File: src/rtl/gray_pkg.sv
// Shared definitions for the gray column converter: luma coefficients,
// info-byte layout and a reference RGB565 -> 8-bit luma function.
package gray_pkg;

    // Luma weights; they sum to 256 so the >>8 keeps full scale at 255.
    localparam logic [7:0] COEF_R = 8'd77;
    localparam logic [7:0] COEF_G = 8'd150;
    localparam logic [7:0] COEF_B = 8'd29;

    // Info byte layout: {rsvd, cam[2:0], third[1:0], sof, eof}
    localparam int unsigned INFO_EOF      = 0;
    localparam int unsigned INFO_SOF      = 1;
    localparam int unsigned INFO_THIRD_LO = 2;
    localparam int unsigned INFO_THIRD_HI = 3;
    localparam int unsigned INFO_CAM_LO   = 4;
    localparam int unsigned INFO_CAM_HI   = 6;

    typedef enum logic [1:0] {
        THIRD_LEFT   = 2'b00,
        THIRD_CENTER = 2'b01,
        THIRD_RIGHT  = 2'b10,
        THIRD_RSVD   = 2'b11
    } third_e;

    typedef struct packed {
        logic       rsvd;
        logic [2:0] cam;
        third_e     third;
        logic       sof;
        logic       eof;
    } info_t;

    // Replicate the top bits so 5/6-bit full scale maps onto 255.
    function automatic logic [7:0] expand5(input logic [4:0] v);
        return {v, v[4:2]};
    endfunction

    function automatic logic [7:0] expand6(input logic [5:0] v);
        return {v, v[5:4]};
    endfunction

    function automatic logic [7:0] rgb565_to_y(input logic [15:0] px);
        logic [15:0] sum;
        sum = 16'(expand5(px[15:11])) * 16'(COEF_R)
            + 16'(expand6(px[10:5]))  * 16'(COEF_G)
            + 16'(expand5(px[4:0]))   * 16'(COEF_B);
        return 8'(sum >> 8);
    endfunction

endpackage

File: src/rtl/gray_out_fifo.sv
// Single-clock show-ahead FIFO with occupancy count.
// Ports: pclk/pclk_reset (sync clear), i_push/i_data write side,
// i_pop read side, o_data head word, o_valid head present,
// o_full, o_count occupancy.
// A push into a full FIFO succeeds only when a pop happens in the same cycle.
module gray_out_fifo #(
    parameter int unsigned WIDTH = 136,
    parameter int unsigned DEPTH = 8
) (
    input  logic                       pclk,
    input  logic                       pclk_reset,
    input  logic                       i_push,
    input  logic [WIDTH-1:0]           i_data,
    input  logic                       i_pop,
    output logic [WIDTH-1:0]           o_data,
    output logic                       o_valid,
    output logic                       o_full,
    output logic [$clog2(DEPTH):0]     o_count
);

    localparam int unsigned AW = $clog2(DEPTH);
    localparam int unsigned CW = AW + 1;

    logic [WIDTH-1:0] r_mem [DEPTH];
    logic [AW-1:0]    r_wr_ptr;
    logic [AW-1:0]    r_rd_ptr;
    logic [CW-1:0]    r_count;

    logic w_full;
    logic w_empty;
    logic w_do_pop;
    logic w_do_push;

    assign w_full    = (r_count == CW'(DEPTH));
    assign w_empty   = (r_count == '0);
    assign w_do_pop  = i_pop && !w_empty;
    assign w_do_push = i_push && (!w_full || w_do_pop);

    always_ff @(posedge pclk) begin
        if (pclk_reset) begin
            r_wr_ptr <= '0;
            r_rd_ptr <= '0;
            r_count  <= '0;
        end else begin
            if (w_do_push) r_wr_ptr <= r_wr_ptr + AW'(1);
            if (w_do_pop)  r_rd_ptr <= r_rd_ptr + AW'(1);
            r_count <= r_count + CW'(w_do_push) - CW'(w_do_pop);
        end
    end

    always_ff @(posedge pclk) begin
        if (w_do_push) r_mem[r_wr_ptr] <= i_data;
    end

    assign o_data  = r_mem[r_rd_ptr];
    assign o_valid = !w_empty;
    assign o_full  = w_full;
    assign o_count = r_count;

endmodule

File: src/rtl/gray_column_converter.sv
// Converts 16 RGB565 pixels per column word to 8-bit luma through a
// two-stage pipeline, checks SOF/EOF sequencing and buffers results.
// Ports: pclk/pclk_reset; in_data/in_valid from the column reader with
// in_almost_full backpressure; out_data/out_info/out_valid/out_ready
// show-ahead output; frame_done pulse; sticky seq_error and overflow.
module gray_column_converter
    import gray_pkg::*;
#(
    parameter int unsigned frame_lines       = 480,
    parameter int unsigned frame_third_width = 240,
    parameter int unsigned center_width      = 304,
    parameter int unsigned fifo_depth        = 8
) (
    input  logic         pclk,
    input  logic         pclk_reset,
    input  logic [263:0] in_data,
    input  logic         in_valid,
    output logic         in_almost_full,
    output logic [127:0] out_data,
    output logic [7:0]   out_info,
    output logic         out_valid,
    input  logic         out_ready,
    output logic         frame_done,
    output logic         seq_error,
    output logic         overflow
);

    localparam int unsigned CW    = $clog2(fifo_depth) + 1;
    localparam int unsigned OCC_W = CW + 1;
    localparam logic [9:0] LAST_LINE    = 10'(frame_lines - 1);
    localparam logic [7:0] END_COL_CTR  = 8'(center_width / 16 - 1);
    localparam logic [7:0] END_COL_SIDE = 8'(frame_third_width / 16 - 1);

    info_t w_in_info;
    assign w_in_info = info_t'(in_data[263:256]);

    // Stage 1: per-channel products
    logic [15:0] r_s1_pr [16];
    logic [15:0] r_s1_pg [16];
    logic [15:0] r_s1_pb [16];
    info_t       r_s1_info;
    logic        r_s1_valid;

    // Stage 2: truncated luma
    logic [127:0] r_s2_gray;
    info_t        r_s2_info;
    logic         r_s2_valid;

    always_ff @(posedge pclk) begin
        if (pclk_reset) begin
            r_s1_valid <= 1'b0;
            r_s2_valid <= 1'b0;
        end else begin
            r_s1_valid <= in_valid;
            r_s2_valid <= r_s1_valid;
        end
    end

    always_ff @(posedge pclk) begin
        r_s1_info <= w_in_info;
        r_s2_info <= r_s1_info;
        for (int unsigned i = 0; i < 16; i++) begin
            r_s1_pr[i] <= 16'(expand5(in_data[16*i+11 +: 5])) * 16'(COEF_R);
            r_s1_pg[i] <= 16'(expand6(in_data[16*i+5  +: 6])) * 16'(COEF_G);
            r_s1_pb[i] <= 16'(expand5(in_data[16*i    +: 5])) * 16'(COEF_B);
            r_s2_gray[8*i +: 8] <= 8'((r_s1_pr[i] + r_s1_pg[i] + r_s1_pb[i]) >> 8);
        end
    end

    // Sequence checker
    logic [9:0] r_line_cnt;
    logic [7:0] r_col_cnt;
    logic       r_seq_error;
    logic [7:0] w_end_col;
    logic       w_exp_sof;
    logic       w_exp_eof;

    assign w_end_col = (w_in_info.third == THIRD_CENTER) ? END_COL_CTR : END_COL_SIDE;
    assign w_exp_sof = (r_line_cnt == '0) && (r_col_cnt == '0);
    assign w_exp_eof = (r_line_cnt == LAST_LINE) && (r_col_cnt == w_end_col);

    always_ff @(posedge pclk) begin
        if (pclk_reset) begin
            r_line_cnt  <= '0;
            r_col_cnt   <= '0;
            r_seq_error <= 1'b0;
        end else if (in_valid) begin
            if ((w_in_info.sof != w_exp_sof) || (w_in_info.eof != w_exp_eof))
                r_seq_error <= 1'b1;
            // sof resynchronises to the state after a frame's first word
            if (w_in_info.sof) begin
                r_line_cnt <= 10'd1;
                r_col_cnt  <= '0;
            end else if (w_in_info.eof) begin
                r_line_cnt <= '0;
                r_col_cnt  <= '0;
            end else if (r_line_cnt == LAST_LINE) begin
                r_line_cnt <= '0;
                r_col_cnt  <= r_col_cnt + 8'd1;
            end else begin
                r_line_cnt <= r_line_cnt + 10'd1;
            end
        end
    end

    // Output FIFO
    logic [135:0]  w_fifo_rdata;
    logic          w_fifo_valid;
    logic          w_fifo_full;
    logic [CW-1:0] w_fifo_count;
    logic          w_pop;
    info_t         w_head_info;

    assign w_pop       = w_fifo_valid && out_ready;
    assign w_head_info = info_t'(w_fifo_rdata[135:128]);

    gray_out_fifo #(
        .WIDTH (136),
        .DEPTH (fifo_depth)
    ) u_fifo (
        .pclk       (pclk),
        .pclk_reset (pclk_reset),
        .i_push     (r_s2_valid),
        .i_data     ({r_s2_info, r_s2_gray}),
        .i_pop      (w_pop),
        .o_data     (w_fifo_rdata),
        .o_valid    (w_fifo_valid),
        .o_full     (w_fifo_full),
        .o_count    (w_fifo_count)
    );

    // Credit: words already committed to the FIFO or still in the pipeline
    logic [OCC_W-1:0] w_occ;
    logic             r_almost_full;
    logic             r_overflow;
    logic             r_frame_done;

    assign w_occ = OCC_W'(w_fifo_count) + OCC_W'(r_s1_valid) + OCC_W'(r_s2_valid);

    always_ff @(posedge pclk) begin
        if (pclk_reset) begin
            r_almost_full <= 1'b0;
            r_overflow    <= 1'b0;
            r_frame_done  <= 1'b0;
        end else begin
            r_almost_full <= (w_occ >= OCC_W'(fifo_depth - 4));
            if (r_s2_valid && w_fifo_full && !w_pop)
                r_overflow <= 1'b1;
            r_frame_done <= w_pop && w_head_info.eof;
        end
    end

    assign in_almost_full = r_almost_full;
    assign out_data       = w_fifo_rdata[127:0];
    assign out_info       = w_fifo_rdata[135:128];
    assign out_valid      = w_fifo_valid;
    assign frame_done     = r_frame_done;
    assign seq_error      = r_seq_error;
    assign overflow       = r_overflow;

endmodule
File: config.mk
export PLATFORM = ihp-sg13g2
export DESIGN_NAME = gray_column_converter
export DESIGN_NICKNAME = d
export VERILOG_FILES = /design/src/rtl/gray_pkg.sv /design/src/rtl/gray_out_fifo.sv /design/src/rtl/gray_column_converter.sv
export SDC_FILE = /design/constraint.sdc
export NUM_CORES = 2
export LEC_CHECK = 0
export BUFFER_PORTS_ARGS = -buffer_cell sg13g2_buf_2
export CAP_MARGIN = 20
export CORE_MARGIN = 24
export CORE_UTILIZATION = 56
export DETAILED_ROUTE_END_ITERATION = 10
export MAX_ROUTING_LAYER = Metal4
export PLACE_DENSITY = 0.78
export REMOVE_ABC_BUFFERS = 1
export SLEW_MARGIN = 10
export SYNTH_ARGS = -nofsm -noshare
export SYNTH_HDL_FRONTEND = slang
export SYNTH_SLANG_ARGS = --single-unit
File: constraint.sdc
create_clock -name pclk -period 2.66 [get_ports pclk]
set_input_delay 0.266 -clock pclk [delete_from_list [all_inputs] [get_ports pclk]]
set_output_delay 0.266 -clock pclk [all_outputs]
set_load 0.1 [all_outputs]
After elaboration in Yosys (flattened, before gate mapping)
Memories as Yosys holds them, arrays and structs flattened. A register that Yosys moved wholly into a read port is not among the register bits.
Cells that the tools add are included.
- $add $sub $neg: 40
- $mul: 48
- magnitude comparators: 1
- equality and inequality tests: 6
- muxes and demuxes: 11
- reductions and logical operators: 19
- operators by type and width (kind ; count):
    $add 16x16->16 ; 32
    $mul 8x7->15 const B ; 32
    $mul 8x5->13 const B ; 16
    $mux 10 ; 3
    $mux 8 ; 3
    $add 10x1->10 const B ; 1
    $eq 10x9->1 const B ; 1
    $logic_not 10->1 ; 1
    $add 8x1->8 const B ; 1
    $eq 8x5->1 ; 1
    $logic_and 1x1->1 ; 8
    $logic_not 8->1 ; 1
    $add 3x1->3 const B ; 2
    $mux 3 ; 2
    $add 4x1->5 ; 1
    $add 5x1->5 ; 1
    $ge 5x3->1 const B ; 1
    $mux 5 ; 1
    $add 4x1->4 ; 1
    $eq 4x4->1 const B ; 1
    $logic_not 4->1 ; 1
    $reduce_and 2->1 ; 2
    $sub 4x1->4 ; 1
    $logic_not 1->1 ; 3
    other kinds (5) ; 8
- register bits: 178
- memory bits (writable): 1776
- output and inout bits: 141
- memories: 4
- memory list (name ; depth ; width ; read ports ; clocked after Yosys merged registers in ; wr ports ; line ; source):
    u_fifo.r_mem ; 8 ; 136 ; 1 ; 1 ; 1 ; gray_out_fifo.sv:24 ; logic [WIDTH-1:0] r_mem [DEPTH];
    r_s1_pg ; 16 ; 15 ; 16 ; 0 ; 16 ; gray_column_converter.sv:39 ; logic [15:0] r_s1_pg [16];
    r_s1_pr ; 16 ; 15 ; 16 ; 0 ; 16 ; gray_column_converter.sv:38 ; logic [15:0] r_s1_pr [16];
    r_s1_pb ; 16 ; 13 ; 16 ; 0 ; 16 ; gray_column_converter.sv:40 ; logic [15:0] r_s1_pb [16];

Logic depth before layout (Yosys ltp)
- word-level depth: 8
- gate-level depth with buffers: 24

Hierarchy
From an unflattened synthesis, not the netlist that was laid out.
- cell total of the unflattened synthesis: 12415
- area total of the unflattened synthesis: 213887.2 um^2
- by module, submodules not included (module ; times used ; cells an instance ; area each (um^2) ; seq. area each (um^2)):
    gray_column_converter ; 1 ; 9384 ; 120677.9 ; 41934.4
    gray_out_fifo ; 1 ; 3031 ; 93209.3 ; 53936.7

Worst setup path after synthesis
Ideal clock, no wire load.
- path type: register -> register
- from: mem r_s1_pr[1][62] in the netlist's numbering
- to: reg r_s2_gray[103]
- library setup time: 128 ps
- arrival time: 2674 ps
- data required time: 2532 ps
- setup slack: -142 ps
- stages on the path, launching flop included: 23
- buffers on the path: 5
- path through: dfrbpq_1 > xnor2_1 > xnor2_1 > o21ai_1 > nand4_1 > a22oi_1 > buf_4 > a221oi_1 > or4_1 > a221oi_1 > buf_2 > nand4_1 > buf_4 > nand4_1 > nand4_1 > a21o_1 > buf_4 > a221oi_1 > nand2b_2 > buf_8 > a221oi_1 > nor4_2 > xnor2_1
- RTL lines (element ; line ; source):
    start, declared ; gray_column_converter.sv:38 ;
    end signal, assigned by index ; gray_column_converter.sv:66 ; r_s2_gray[8*i +: 8] <= 8'((r_s1_pr[i] + r_s1_pg[i] + r_s1_pb[i]) >> 8);
    end, declared ; gray_column_converter.sv:45 ; logic [127:0] r_s2_gray;

==> reports/metrics.yaml <==
run_status: "finished with violations"
violations: "max-fanout violations, negative setup slack"
wl_metal3_mm: 161.4
fanout_violations: 1
share_of_final_layout_standard_cells_stronger_than_drive_strength_1_pct: 7.367
via_count: 93810
grt_overflow_total: 0
die-height_um: 656.3
core-area_sq_um: 367800
timing.final.hold_violations: 0
hold_end: "r_s1_pb[0][12]"
placed_cell_area_sq_um: 225400
crit_path_max_fanout: 5
nets: 15040
grt_start_max_net_pins: 17
worst_pin_slew_ns: 0.4385
report.final.setup_viol: 24
placed_cells_incl_taps: 13950
grt_pass1_wl_mm: 619.2
port_buffers: 408
relSlewSlack_pct: 82.51
cts.sinks: 1957
worstSetupStartpointType: "flop"
fin_worst_skew_ns: 0.01877
routed_wire_length_per_instance_um: 27.17
detailedRoute.firstPassIterationCount: 5
clock_buffers_created_by_tritoncts: 326
worstHoldPathType: "input pin to flop"
fp.dieArea_sq_um: 430800
p_leak_uw: 9.422
clk_latency_ns: 0.46
netlist_instances: 12050
hold-path-cell-count: 3
tapcell.inserted: 0
routed_wire_length_mm: 401.8
post_synth_instance_area_sq_um: 207200
postLayoutCoreUtil_pct: 67.32
die_w_um: 656.3
worst_ep_required_time_ns: 2.99
syn-mean-instance-area_sq_um: 17.20
hold_slack_ns: 0.1484
dp.final_hpwl_mm: 296.6
floorplan.rows: 160
cts.root.buffer_cell: "sg13g2_buf_16"
synth.distinct_cells: 35
irDropWorstVdd_mv: 25.50
post-route-min-period_ns: 3.112
final_weighted_congestion_of_routability_driven_global_placement: 0.6432
tritoncts: "done"
route.antenna.remaining_nets: 0
htreeDepth: 6
number_of_antenna_violations_at_the_first_check_in_global_routing: 7
rsz_0062_raised_after_global_routing: "true"
cts_clk_pin_slew_worst_paths_ns: 0.02
detailroute.wirelength.metal4_mm: 24.34
post-route-worst-setup-slack_ns: -0.4519
critical_path.reg2reg.startpoint: "r_s1_pr[1][62]"
post_layout_nonfiller_instances: 14790
routed_via_density: 6.344
reg2reg_depth: 22
buffer_levels_on_the_longest_clock_path: 4
max_cap_viol_count: 0
max_clock_freq_mhz: 321.3
end_kind: "flop"
power_density_nw_per_um2: 392.2
yosysSeqAreaShare_pct: 46.26
timing.reg2reg.setup_slack_ns: -0.45
min-delay-start: "in_data[4]"
yosys_register_bits: 1957
ws_path_type: "flop to flop"
final_common_cell: "sg13g2_tiehi"
multi_input_comb_area_sq_um: 98880
yosys_warning_count: 1
floorplan.initialDensity_pct: 56.34
first_global_vias: 90470
crit-reg2reg-capture: "r_s2_gray[102]"
layout.area.seq_sq_um: 95950
areaGrowthSynthToFinish_pct: 19.48
detail_route.wirelength.metal2_mm: 216.0
layout.filler_cells: 16180
drt_first_iter_violations: 7524
final_std_cell_area_no_fill_sq_um: 247600
worst_ep_arrival_time_ns: 3.44
drt_drc_violations_left: 0
grtUsageTotal_pct: 15.69
drv_slew: 0
mostFrequentLayoutCells: "1,957 x sg13g2_tiehi, 1,914 x sg13g2_dfrbpq_1, 1,276 x sg13g2_mux2_1, 1,096 x sg13g2_o21ai_1, 1,094 x sg13g2_buf_1"
timing.final.crit_share_pct: 117.0
design.portCount: 409
timing repair:
| item | in CTS | in global routing |
|---|---|---|
| endpoints found under the setup margin | 22 | 80 |
| hold endpoints to repair | 423 | 0 |
| pin swaps | 106 | 282 |
| hold buffers | 261 | 0 |
| setup buffers | 106 | 165 |
| resized for setup | 31 | 183 |
flip-flops by register name, indices dropped and copies added, names as in the netlist, 3 cells and up, named ones only:
signal / cells
r_s1_pg: 240
u_fifo.r_mem: 1088
r_s1_pb: 208
u_fifo.r_wr_ptr: 3
u_fifo.o_count: 4
r_line_cnt: 10
r_s1_info: 8
r_s1_pr: 240
r_s2_gray: 128
r_s2_info: 8
r_col_cnt: 8
u_fifo.r_rd_ptr: 3
how the worst max path moves through the flow:
| stage | from | endpoint | slack, ns | depth (start not counted) |
|---|---|---|---|---|
| finish | r_s1_pr[1][62] | r_s2_gray[102] | -0.45 | 22 |
| global route | r_s1_pg[1][61] | r_s2_gray[102] | -0.65 | 24 |
| CTS | r_s1_pr[1][62] | r_s2_gray[103] | -0.20 | 18 |
| detailed placement | r_s1_pg[1][61] | r_s2_gray[103] | -0.26 | 18 |
| global placement | r_s1_pr[1][62] | r_s2_gray[103] | -0.28 | 18 |
| floorplan | flop | frame_done | -6.89 | 3 |
metrics by stage:
step | power [uW] | TNS (ns) | setup WS [ns]
after floorplan | 61010 | -4619.85 | -6.894
after global placement | 67430 | -0.5985 | -0.2810
after detailed placement | 68230 | -1.685 | -0.2611
after CTS | 96510 | -1.040 | -0.1977
after global routing | 100400 | -11.41 | -0.6521
final | 97110 | -4.026 | -0.4519
power breakdown:
group          internal, uW  switching [uW]
registers             45000            2840
clock network         18500            9140
logic                  9630           12000
cells in the mapped netlist, drive strengths merged:
library cell     n  share of area, %
a21o           183               1.1
a21oi          789               3.5
a221oi         248               1.7
a22oi          235               1.2
and2           171              0.75
and3            38              0.23
and4            13             0.091
buf           1484               5.3
dfrbpq        1957                46
inv            414               1.1
mux2          1276                11
mux4           275               5.1
nand2          795               2.8
nand2b         165              0.72
nand3          267               1.2
nand3b          20              0.12
nand4           78              0.41
nor2          1080               3.8
nor2b          132              0.58
nor3           273               1.2
nor4            43              0.24
o21ai         1096               4.8
or2            135              0.59
or3             18              0.11
or4              7             0.049
tiehi            1            0.0035
xnor2          649               4.5
xor2           204               1.4
critical path, cell delays in order (launching register included):
cell             delay, ns
sg13g2_dfrbpq_2       0.18
sg13g2_xnor2_1        0.11
sg13g2_xnor2_1        0.13
sg13g2_buf_2          0.10
sg13g2_o21ai_1        0.07
sg13g2_nand4_1        0.16
sg13g2_a22oi_1        0.18
sg13g2_buf_1          0.12
sg13g2_a21oi_2        0.07
sg13g2_or4_1          0.23
sg13g2_a221oi_1       0.23
sg13g2_buf_1          0.12
sg13g2_nand4_1        0.12
sg13g2_buf_2          0.14
sg13g2_nand4_1        0.06
sg13g2_nand4_1        0.14
sg13g2_a21o_1         0.16
sg13g2_a221oi_1       0.13
sg13g2_nand2b_2       0.14
sg13g2_buf_2          0.09
sg13g2_nor4_2         0.04
sg13g2_a21o_1         0.13
sg13g2_nor4_2         0.12
per-layer routing:
layer / up-vias / track usage [%] / part of all wire, %
Metal1: 46720 / - / -
Metal4: 0 / 0.6491 / 6.1
Metal2: 42680 / 29.71 / 54
Metal5: - / - / 0
Metal3: 4405 / 16.51 / 40
cell families after synthesis:
logic type | count (synthesis) | share of synthesized area (%)
AND/OR/NAND/NOR | 3235 | 12.84
AO/OA/AOI/OAI | 2551 | 12.34
flip-flops | 1957 | 46.26
buffers and inverters | 1898 | 6.348
multiplexers | 1551 | 16.23
XOR/XNOR | 853 | 5.975
other | 1 | 0.003502
layout make-up:
class / count / area share, %
clock buffer: 338 / 6.183
multi-input combinational: 8190 / 39.93
timing repair buffer: 1927 / 8.483
antenna: 4 / 0.008793
sequential: 1957 / 38.75
tie: 1957 / 5.736
inverter: 414 / 0.9108
(Power assumes the default switching activity.)
